[src/rtl/dm_arbiter.sv]
// dm_arbiter: owner-sticky, burst-bounded arbiter sharing the data memory between CPU and DMA
module dm_arbiter #(
    parameter int AW        = 16,
    parameter int DW        = 16,
    parameter int DEPTH     = 1024,
    parameter int BURST_MAX = 4
) (
    input  logic          clk,
    input  logic          rst_n,
    input  logic          c0_req,
    input  logic          c0_we,
    input  logic [AW-1:0] c0_addr,
    input  logic [DW-1:0] c0_wdata,
    input  logic          c1_req,
    input  logic          c1_we,
    input  logic [AW-1:0] c1_addr,
    input  logic [DW-1:0] c1_wdata,
    output logic          c0_gnt,
    output logic          c1_gnt,
    output logic          c0_rvalid,
    output logic          c1_rvalid,
    output logic [DW-1:0] rdata,
    output logic          rd_err,
    output logic [AW-1:0] dm_addr,
    output logic          dm_re,
    output logic          dm_we,
    output logic [DW-1:0] dm_wrt_data,
    input  logic [DW-1:0] dm_rd_data
);
    localparam int CW = $clog2(BURST_MAX + 1);
    localparam logic [CW-1:0] BMAX = CW'(BURST_MAX);

    logic          owner;
    logic [CW-1:0] beat_cnt;
    logic          any_req;
    logic          pick;
    logic          gnt;
    logic          sel_we;
    logic          in_range;
    logic          rd_go;
    logic [AW-1:0] sel_addr;
    logic [DW-1:0] sel_wdata;

    // pick the winner (owner keeps the grant until its burst budget is spent) and drive the memory
    always_comb begin
        any_req     = c0_req | c1_req;
        pick        = (c0_req & c1_req) ? ((beat_cnt < BMAX) ? owner : ~owner) : c1_req;
        c0_gnt      = rst_n & any_req & ~pick;
        c1_gnt      = rst_n & any_req & pick;
        gnt         = c0_gnt | c1_gnt;
        sel_we      = pick ? c1_we : c0_we;
        sel_addr    = pick ? c1_addr : c0_addr;
        sel_wdata   = pick ? c1_wdata : c0_wdata;
        in_range    = int'(sel_addr) < DEPTH;
        dm_re       = gnt & in_range & ~sel_we;
        dm_we       = gnt & in_range & sel_we;
        dm_addr     = gnt ? sel_addr : '0;
        dm_wrt_data = gnt ? sel_wdata : '0;
        rd_go       = gnt & ~sel_we;
    end

    // track the last granted client and how long its current burst has run
    always_ff @(posedge clk or negedge rst_n) begin
        if (!rst_n) begin
            owner    <= 1'b0;
            beat_cnt <= '0;
        end else if (!any_req) begin
            beat_cnt <= '0;
        end else if (pick == owner) begin
            beat_cnt <= (beat_cnt == BMAX) ? BMAX : beat_cnt + 1'b1;
        end else begin
            owner    <= pick;
            beat_cnt <= CW'(1);
        end
    end

    // capture the granted read at the end of its cycle and flag it to the requesting client
    always_ff @(posedge clk or negedge rst_n) begin
        if (!rst_n) begin
            c0_rvalid <= 1'b0;
            c1_rvalid <= 1'b0;
            rd_err    <= 1'b0;
            rdata     <= '0;
        end else begin
            c0_rvalid <= rd_go & ~pick;
            c1_rvalid <= rd_go & pick;
            rd_err    <= rd_go & ~in_range;
            if (rd_go) rdata <= in_range ? dm_rd_data : '0;
        end
    end
endmodule

[config.mk]
export PLATFORM = asap7
export DESIGN_NAME = dm_arbiter
export DESIGN_NICKNAME = d
export VERILOG_FILES = /design/src/rtl/dm_arbiter.sv
export SDC_FILE = /design/constraint.sdc
export NUM_CORES = 1
export LEC_CHECK = 0
export ABC_CLOCK_PERIOD_IN_PS = 435
export BUFFER_PORTS_ARGS = -buffer_cell BUFx2_ASAP7_75t_R
export CAP_MARGIN = 20
export CORE_MARGIN = 0.5
export CORE_UTILIZATION = 40
export CORNER = TC
export CTS_CLUSTER_DIAMETER = 5
export CTS_CLUSTER_SIZE = 30
export DETAILED_ROUTE_END_ITERATION = 16
export PLACE_DENSITY = 0.8
export RECOVER_POWER = 100
export SLEW_MARGIN = 15
export SYNTH_ARGS = -nofsm -noshare
export SYNTH_HDL_FRONTEND = slang
export SYNTH_SLANG_ARGS = --single-unit
export TNS_END_PERCENT = 50
[constraint.sdc]
# times in ps, capacitances in fF
create_clock -name clk -period 435 [get_ports clk]
set_clock_uncertainty 15 [all_clocks]
set_input_delay 65.25 -clock clk [delete_from_list [all_inputs] [get_ports clk]]
set_output_delay 65.25 -clock clk [all_outputs]
set_load 0.5 [all_outputs]
# Word-level counts from Yosys, hierarchy flattened
# Cells that the tools add are included.
[word_totals]
reg_bits = 23
out_inout_bits = 55
wordCells = 41
[op_classes]
add_sub_neg = 1
n_lt_le_gt_ge = 2
n_eq_ne = 2
mux = 11
bitwise_logic = 18
n_reduce_logical = 1
[ops]
columns = ["cell", "count"]
rows = [
  ["$mux 16", 5],
  ["$lt 16x11->1 const B", 1],
  ["$and 1x1->1", 11],
  ["$mux 3", 3],
  ["$not 1->1", 5],
  ["$add 3x1->3 const B", 1],
  ["$eq 3x3->1 const B", 1],
  ["$lt 3x3->1 const B", 1],
  ["$mux 1", 3],
  ["$or 1x1->1", 2],
  ["$reduce_and 2->1", 1],
  ["$eq 1x1->1", 1],
]

# Logic depth before layout (Yosys ltp)
# Gate-level depths: netlist of the first run.
[logic_depth]
depth_word = 8
ltp_mapped = 7

# Worst setup path before layout of the first run
# OpenSTA, ideal clock, no wires.
[synth_timing]
kind = "reg2out"
startpoint = "register beat_cnt[2]"
endpoint = "output port dm_we"
t_arrival_ps = 249.2
required_ps = 354.8
path_slack_ps = 105.5
stages_incl_launch_ff = 7
path_cell_list = "DFFASRHQNx1 -> BUFx6f -> XOR2x2 -> OA21x2 -> OAI21x1 -> BUFx6f -> AND4x2"
[synth_via]
elab_chain_cells = 8
elab_cells_between_ends = 12
classes_between = "order compare (2); mux (4); bitwise (6)"
[synth_lines]
columns = ["element", "line_no", "text"]
rows = [
  ["from (decl)", "34", "logic [CW-1:0] beat_cnt;"],
  ["from (signal assigned)", "70", "beat_cnt <= (beat_cnt == BMAX) ? BMAX : beat_cnt + 1'b1;"],
  ["$lt 3x3->1 (*)", "47", "pick = (c0_req & c1_req) ? ((beat_cnt < BMAX) ? owner : ~owner) : c1_req;"],
  ["$mux 1 (*) (2 in series)", "47", ""],
  ["branches (longest 4 deep; another with $lt 16x11->1)", "-", ""],
  ["$and 1x1->1 (*)", "56", "dm_we = gnt & in_range & sel_we;"],
  ["to (decl)", "26", "output logic dm_we,"],
]
# Mark *: on every way between the ends.

# Final worst setup path of the first run
[layout_timing]
startpoint = "register beat_cnt[2]"
endpoint = "output port dm_wrt_data[9]"
[layout_via]
elab_chain_cells = 7
elab_cells_between_ends = 9
classes_between = "order compare (1); mux (4); bitwise (4)"
[layout_lines]
columns = ["element", "line_no", "text"]
rows = [
  ["$lt 3x3->1 (*)", "47", ""],
  ["$mux 1 (*) (2 in series)", "47", ""],
  ["$not 1->1", "48", "c0_gnt = rst_n & any_req & ~pick;"],
  ["$and 1x1->1", "48", ""],
  ["$or 1x1->1", "50", "gnt = c0_gnt | c1_gnt;"],
  ["$mux 16 (*)", "58", "dm_wrt_data = gnt ? sel_wdata : '0;"],
  ["to (decl)", "27", "output logic [DW-1:0] dm_wrt_data,"],
]
# Every way passes the cells marked *; elsewhere a longest branch is shown, timed or not.

==> results of run 1 <==
==> cells in the final DEF, fill, tap and decap left out, types with 2 or more instances in the layout <==
master,n
DFFASRHQNx1,23
AO32x1,10
NOR2x1,3
OR4x1,6
OA21x2,37
AND3x1,4
AO31x2,6
AND5x1,6
AND4x1,3
AND2x2,67
NAND2x1,2
TIEHIx1,23
AOI21x1,2
OA211x2,21
AO21x1,5
OR3x1,3
INVx1,29
BUFx2,146
==> sequential cells by signal (all words and copies together) (netlist names) <==
register and count:
owner 1, beat_cnt 3, c0_rvalid 1, rdata 16
rd_err 1, c1_rvalid 1
==> stage by stage <==
step / hold WS [ps] / utilization, % / instance area [um2]
after floorplan: 29.1 / - / 32.1
after global placement: 53.0 / 56.0 / 42.3
after detailed placement: 53.3 / 56.0 / 42.3
after CTS: 10.2 / 56.7 / 42.8
after global routing: 10.1 / 56.8 / 42.9
final: 9.82 / 56.8 / 42.9
==> path summary, 6_finish.rpt <==
path                                  start        endpoint  slack [ps]
worst min-delay path                  rst_n        rdata[6]          10
worst max-delay path            beat_cnt[2]  dm_wrt_data[9]          12
max in group asynchronous             rst_n       rdata[14]         306
min in group clk                      c1_we       c1_rvalid          19
worst min register to register     rdata[4]        rdata[4]          50
worst max register to register        owner       rdata[12]          86
==> area by class of cell <==
class / instances / area, um2
inverters: 29 / 1.27
clock buffers: 4 / 0.423
fillers: 430 / 32.7
flip-flops and latches: 23 / 8.72
well taps: 64 / 1.87
multi-input cells: 183 / 19.1
repair buffers: 144 / 10.5
tie cells: 23 / 1.01
==> cells by family (layout without fill, tap and decap cells) <==
| logic type | after synthesis | after routing |
|---|---|---|
| compound gates | 84 | 85 |
| buf+inv | 52 | 177 |
| other cells | 1 | 23 |
| xor+xnor | 2 | 2 |
| simple gates | 96 | 96 |
| flops | 23 | 23 |
==> where the power goes <==
| group | internal (mW) | switching [mW] | total (mW) | leakage, nW |
|---|---|---|---|---|
| clock network | 0.0168 | 0.0190 | 0.0357 | 0.512 |
| logic | 0.0518 | 0.0415 | 0.0933 | 32.2 |
| registers | 0.0422 | 0.00439 | 0.0466 | 3.37 |
| total | 0.111 | 0.0648 | 0.176 | 36.1 |
==> routing by layer <==
layer / vias up / wire length (um) / global-route usage [%]
M1: 1171 / - / -
M2: 1505 / 289 / 21.9
M3: 252 / 344 / 17.7
M4: 51 / 113 / 3.84
M5: 0 / 31 / 3.29
M6: 0 / 0 / 0
M7: - / 0 / 0
==> timing repair <==
action / 4_1_cts / 5_1_grt
resized for setup: 0 / 0
setup buffers: 0 / 0
hold buffers: 1 / 0
hold endpoints to repair: 8 / 0
setup endpoints to repair: 0 / 34
==> metrics.txt, run 1 <==
status finished, final reports clean; FF+latch count, synth 23; largest family of logic cells by synthesized area compound AO/OA/AOI/OAI gates; Cell Chain, Critical Path XNOR2x1 -> AO21x1 -> BUFx3 -> AND2x2 -> OA21x2 -> BUFx2; Max IR drop VDD between 1000 and 1500 uV; Synth Cell Area 31.1 um2; grt ovf 0; yosys warns 1; Max FO, Critical Path 33; via count of the first global-routing pass approximately 2800; area share of the largest cell type after synthesis 28.0%; DR vias/cell around 6.3; DIE HEIGHT between 9 and 10 um; DRT iter0 DRCs just under 90; final WL between 700 and 800 um; ranking of synthesized cells by area DFFASRHQNx1, AND2x2, OA21x2, OA211x2, AO31x2; total track usage under 10%; Stages on worst setup path 6; Post-Synthesis Cells about 260; worst skew pair latency 48 ps; TritonCTS buffer count 3; DP Wirelength 599 um; vias around 3000; most common cell in the synthesized netlist AND2x2; Worst EP required ~350 ps; cells on worst reg2reg path 5; full die area 96.4 um2; Final #Nets roughly 490; Worst EP arrival 342 ps; register area share after synthesis between 20 and 30%; I/O Buffers 140; synth unique cells 29; final worst slack between 10 and 15 ps; CP peak stage delay roughly 92 ps; highest clock rate between 2000 and 2500 MHz; clock sink count 23; Worst path slowest cell DFFASRHQNx1; DRC 0; final hold viol count 0; DP Cell Count between 400 and 500; most used flip-flop cell after synthesis DFFASRHQNx1; Crit Path Category reg2out; H-tree lvl count 1; Place WS ~57 ps; Worst Hold Class in2async; total negative setup slack 0 ps; Core Box Area between 70 and 80 um2; post-synthesis compound-gate area fraction between 30% and 40%; period utilization 97.2%; Max clock buf depth 2; Initial Util 41.2%; top post-synthesis cells by count AND2x2, OA21x2, INVx1; CP Launch Type register; fraction of registers with async set/reset between 90% and 100%; ant diodes 0; adder-cell area share of the yosys netlist 0%; Least-Margin Pin Slew ~130 ps; Crit. End Element primary output; first-pass GRT wire length approximately 1.2 mm; clk root buf BUFx2; Max-slew headroom between 50% and 60%; P_leak around 36 nW; Simple-Gate Fraction of Synth Area between 20% and 30%; num ports about 140; area leader, netlist DFFASRHQNx1; row count 32; CP top delay family flip-flops; max-slew violation count 0; Clock transition at path regs 37 ps; # setup viols final 0; worst path bufs/invs 2; final total power 0.176 mW; largest net degree at the start of global routing 37; GPL Wtd Cong ~0.52; Cell Count, Final, Fillers Out 470; xor and xnor area share after synthesis between 1 and 1.5%; drt first pass iters 3; min Tclk post-route 423 ps; RSZ-0062 raised after global routing false; power per cell area 4090 nW/um2; CTS tree built; antenna-violating nets left 0; die width about 9.8 um; share of cells above drive strength 1 70.0%; maxcap violations 0; Avg Inst Size Synth about 0.12 um2; WL/cell 1.66 um; synthesis-to-finish area growth 37.9%
No activity file was read; power rests on OpenSTA's default activity.
==> inputs of run 2 (changes only) <==
Settings changed: BUFFER_PORTS_ARGS -buffer_cell BUFx2_ASAP7_75t_R to -buffer_cell BUFx3_ASAP7_75t_R.
==> run 2 against run 1 <==
- design area is 3.5% higher
- global-route usage rose by 0.31 points
- sequential cell count stayed put
- non-clock buffer count is 1 lower
- highest routed layer unchanged
- die area unchanged
- sequential share of layout area down 0.69 points
- clock power shrank 21%
- setup slack got worse by 2.1 ps
- register-to-register slack about the same
- first-iteration DRC count is 26% lower
- critical endpoint is now dm_wrt_data[11]
- via count up 0.57%
==> metrics.txt, run 2 (same netlist as run 1, synthesis figures left out) <==
clk root buf BUFx2; Worst Hold Class in2reg; CP Launch Type register; die width roughly 9.8 um; Int Pwr 0.110 mW; P_leak 40.3 nW; largest reg by FF count rdata; status finished, final reports clean; Max clock buf depth 2; I/O Buffers 140; via count of the first global-routing pass around 2800; RSZ-0062 raised after global routing false; highest clock rate ~2400 MHz; Initial Util between 40 and 50%; total track usage approximately 9.8%; sw power between 0.06 and 0.07 mW; DRT iter0 DRCs 65; CP most frequent cell BUFx3; antenna-violating nets left 0; biggest regs rdata: 16 flops, beat_cnt: 3 flops; Final #Nets about 500; # Post-CTS Setup Buffers 0; Max FO, Critical Path 33; first-pass GRT wire length around 1.3 mm; final hold viol count 0; num ports about 140; Worst EP arrival around 340 ps; min Tclk post-route 425 ps; clock sink count 23; Clock transition at path regs between 30 and 40 ps; row count 32; worst skew pair latency a little under 50 ps; TritonCTS buffer count 3; DIE HEIGHT 9.82 um; vias 2996; CTS tree built; power per cell area 3940 nW/um2; Least-Margin Pin Slew 150 ps; Cell Chain, Critical Path XNOR2x1 -> AO21x1 -> BUFx3 -> AND2x2 -> OA21x2 -> BUFx3; DR vias/cell about 6.4; commonest non-fill, non-tap cell in the layout BUFx3; DP Cell Count roughly 460; Cell Count, Final, Fillers Out approximately 470; post-cts sizing count 0; total negative setup slack 0 ps; Clock power frac ~16%; logic gate share of total power between 50% and 60%; H-tree lvl count 1; GPL Wtd Cong 0.520; Core Box Area ~76 um2; final WL 796 um; # setup viols final 0; # hold bufs at CTS 0; DRC 0; Max IR drop VDD 1410 uV; Crit Path Category reg2out; maxcap violations 0; CP top delay family flip-flops; DP Wirelength between 600 and 700 um; grt ovf 0; Switching Fraction between 30% and 40%; share of cells above drive strength 1 69.9%; Max-slew headroom about 53%; ant diodes 0; full die area 96.4 um2; drt first pass iters 4; CP peak stage delay 94 ps; Flop pwr share 26.6%; most frequent cells in the layout BUFx3, AND2x2, OA21x2; max-slew violation count 0; worst path bufs/invs 2; period utilization a little over nine tenths; synthesis-to-finish area growth 42.8%; Largest register FFs 16; largest net degree at the start of global routing 42; Crit. End Element primary output; WL/cell roughly 1.7 um; Worst EP required between 300 and 400 ps; Worst path slowest cell DFFASRHQNx1
## run 2: changes by cell type in the layout (fill, tap and decap cells not counted), sizes merged
cell  delta
BUF      -1
## run 2: power by group through the flow
stage / sequential, mW / clock [mW] / combinational [mW]
floorplan: 0.0460 / 0 / 0.0716
global placement: 0.0479 / 0 / 0.0994
detailed placement: 0.0480 / 0 / 0.100
CTS: 0.0466 / 0.0279 / 0.101
global route: 0.0468 / 0.0300 / 0.105
finish: 0.0465 / 0.0281 / 0.100
## run 2: cell type report
cell class | instances | area, um2
clock buffers | 4 | 0.292
fillers | 445 | 31.2
inverters | 29 | 1.27
multi-input cells | 183 | 19.1
flip-flops and latches | 23 | 8.72
well taps | 64 | 1.87
tie cells | 23 | 1.01
repair buffers | 143 | 12.2
## run 2: per-layer routing
metal	wire, um	share of wire, %	GRT usage (%)	vias up
M1	-	-	-	1170
M2	292	37	23.0	1538
M3	359	45	18.3	241
M4	115	14	3.88	47
M5	29	3.6	2.90	0
M6	0	0	0	0
M7	0	0	0	-
## run 2: path summary, 6_finish.rpt
| check | from | end | slack, ps | cells after the start |
|---|---|---|---|---|
| min in group asynchronous | rst_n | beat_cnt[1] | 38 | 2 |
| max | beat_cnt[2] | dm_wrt_data[11] | 10 | 6 |
| min | c0_we | c0_rvalid | 19 | 3 |
| max reg2reg | owner | rdata[14] | 86 | 5 |
| max in group asynchronous | rst_n | rdata[4] | 328 | 2 |
| min reg2reg | rdata[14] | rdata[14] | 51 | 2 |
## run 2: worst min-delay path, delay by kind of cell
kind	cells	cell delay, ps
buf+inv	2	23
simple gates	1	15
## run 2: metrics by stage
stage / total power, mW / instance area [um2] / setup WS, ps / hold slack, ps / utilization [%]
4_1_cts: 0.176 / 44.8 / 14.3 / 19.0 / 59.2
3_3_place_gp: 0.147 / 44.4 / 67.8 / 53.7 / 58.7
3_5_place_dp: 0.148 / 44.4 / 60.9 / 53.8 / 58.7
5_1_grt: 0.182 / 44.4 / 3.27 / 16.4 / 58.8
2_1_floorplan: 0.118 / 32.1 / 106 / 29.1 / -
6_report: 0.175 / 44.4 / 10.2 / 18.6 / 58.8
==> inputs of run 3 (changes only) <==
Settings changed: BUFFER_PORTS_ARGS -buffer_cell BUFx3_ASAP7_75t_R to default, CELL_PAD_IN_SITES_DETAIL_PLACEMENT from default to 0, CELL_PAD_IN_SITES_GLOBAL_PLACEMENT from default to 1, DONT_BUFFER_PORTS from default to 1, GPL_TIMING_DRIVEN from default to 1.
==> run 3 against run 2 <==
- setup slack improved by 16 ps
- largest cell class unchanged
- critical path type unchanged
- total power decreased by 18%
- critical endpoint is now dm_addr[6]
- combinational power decreased by 31%
- core utilization decreased by 15 points
- maximum frequency increased by 3.8%
==> metrics.txt, run 3 (same netlist as run 1, synthesis figures left out) <==
row count 32; CTS tree built; cells on worst reg2reg path 4; ant diodes 0; Max IR drop VDD approximately 1400 uV; DP Wirelength about 520 um; final hold viol count 0; Place WS approximately 89 ps; Least-Margin Pin Slew approximately 140 ps; Max clock buf depth 2; Worst EP arrival 329 ps; biggest regs rdata: 16 flops, beat_cnt: 3 flops; first-pass GRT wire length 1.04 mm; num ports approximately 140; die width roughly 9.8 um; Max-slew headroom between 50% and 60%; GPL Wtd Cong roughly 0.53; area of the multi-input gates 19.0 um2; M4 Wirelength roughly 120 um; clk root buf BUFx2; Core Box Area around 76 um2; final WL 674 um; Crit. End Element primary output; filler cell count 384; maxcap violations 0; storage element area 8.72 um2; WL/cell 2.02 um; final total power about 0.14 mW; DRC 0; total track usage 8.14%; power per cell area approximately 4400 nW/um2; Final #Nets between 300 and 400; Setup crit end dm_addr[6]; Flop pwr share approximately 32%; antenna-violating nets left 0; I/O Buffers 0; highest clock rate approximately 2400 MHz; sw power 0.0564 mW; clock sink count 23; drt first pass iters 4; DIE HEIGHT 9.82 um; Clock power frac roughly a fifth; synthesis-to-finish area growth 5.34%; RSZ-0062 raised after global routing false; Largest register FFs 16; Cell Count, Final, Fillers Out around 330; worst skew pair latency ~47 ps; post-cts sizing count 0; Switching Fraction about 39%; CP Launch Type register; DP Cell Count 325; Crit Path Category reg2out; Max FO, Critical Path 34; Critical path origin beat_cnt[2]; reg2reg end rdata[5]; period utilization between 90% and 100%; TritonCTS buffer count 3; DR vias/cell ~7; Int Pwr about 0.09 mW; min Tclk post-route 409 ps; H-tree lvl count 1; status finished, final reports clean; P_leak 24.3 nW; largest reg by FF count rdata; commonest non-fill, non-tap cell in the layout AND2x2; FF-to-FF Start beat_cnt[2]; Initial Util 41.2%; Clock transition at path regs ~40 ps; largest net degree at the start of global routing 37; vias 2323; max-slew violation count 0; reg2reg setup slack around 120 ps; final worst slack about 26 ps; # setup viols final 0; full die area around 96 um2; routed wl M3 roughly 290 um; share of cells above drive strength 1 between 50% and 60%; total negative setup slack 0 ps; logic gate share of total power between 40% and 50%; most frequent cells in the layout AND2x2, OA21x2, INVx1; Worst Hold Class in2async; post-route M2 wirelength between 200 and 250 um; grt ovf 0; DRT iter0 DRCs 78; Worst EP required 355 ps; via count of the first global-routing pass 2145
[run 3: changes by cell type in the layout (fill, tap and decap cells not counted)]
cell and delta:
BUFx3 -117, BUFx2 -18, OA21x2 -1
[run 3: what timing repair did]
item	in CTS	in global routing
hold endpoints to repair	26	0
hold buffers	4	0
setup buffers	0	0
[run 3: power groups by stage]
| stage | clock network (mW) | registers, mW | logic [mW] |
|---|---|---|---|
| finish | 0.0280 | 0.0466 | 0.0694 |
| global route | 0.0296 | 0.0468 | 0.0729 |
| CTS | 0.0286 | 0.0466 | 0.0698 |
| detailed placement | 0 | 0.0481 | 0.0677 |
| global placement | 0 | 0.0480 | 0.0672 |
| floorplan | 0 | 0.0460 | 0.0716 |
[run 3: worst min path at each step]
stage	to	slack, ps	cells past startpoint	startpoint
after floorplan	beat_cnt[0]	29	0	rst_n
after global placement	rdata[3]	30	0	rst_n
final	rdata[8]	11	1	rst_n
after global routing	beat_cnt[0]	9	1	c0_req
after CTS	beat_cnt[0]	11	1	c0_req
after detailed placement	rdata[3]	30	0	rst_n
[run 3: layer usage]
layer / track usage, % / part of all wire, %
M2: 17.8 / 34
M3: 14.6 / 43
M4: 5.09 / 18
M5: 2.73 / 5.0
M6: 0 / 0
M7: 0 / 0
[run 3: stage by stage]
step                      hold WS [ps]  instance area (um2)  util, %
after global placement            29.8                 32.2     42.6
after CTS                         10.8                 32.8     43.4
after global routing              9.38                 32.8     43.4
after floorplan                   29.1                 32.1        -
after detailed placement          29.7                 32.2     42.6
final                             11.2                 32.8     43.4
[run 3: worst max-delay path: stages (launching register included)]
cell and delay [ps]:
DFFASRHQNx1 93, XOR2x2 54, OA21x2 27, BUFx3 42, AND2x2 34, OA21x2 21
[run 3: final cells by class]
class                           instances  share of cell area (%)
Tie cell                               23                    3.07
Sequential cell                        23                    26.6
Timing Repair Buffer                    8                    1.87
Multi-Input combinational cell        182                    58.0
Inverter                               29                    3.87
Tap cell                               64                    5.69
Clock buffer                            4                   0.890
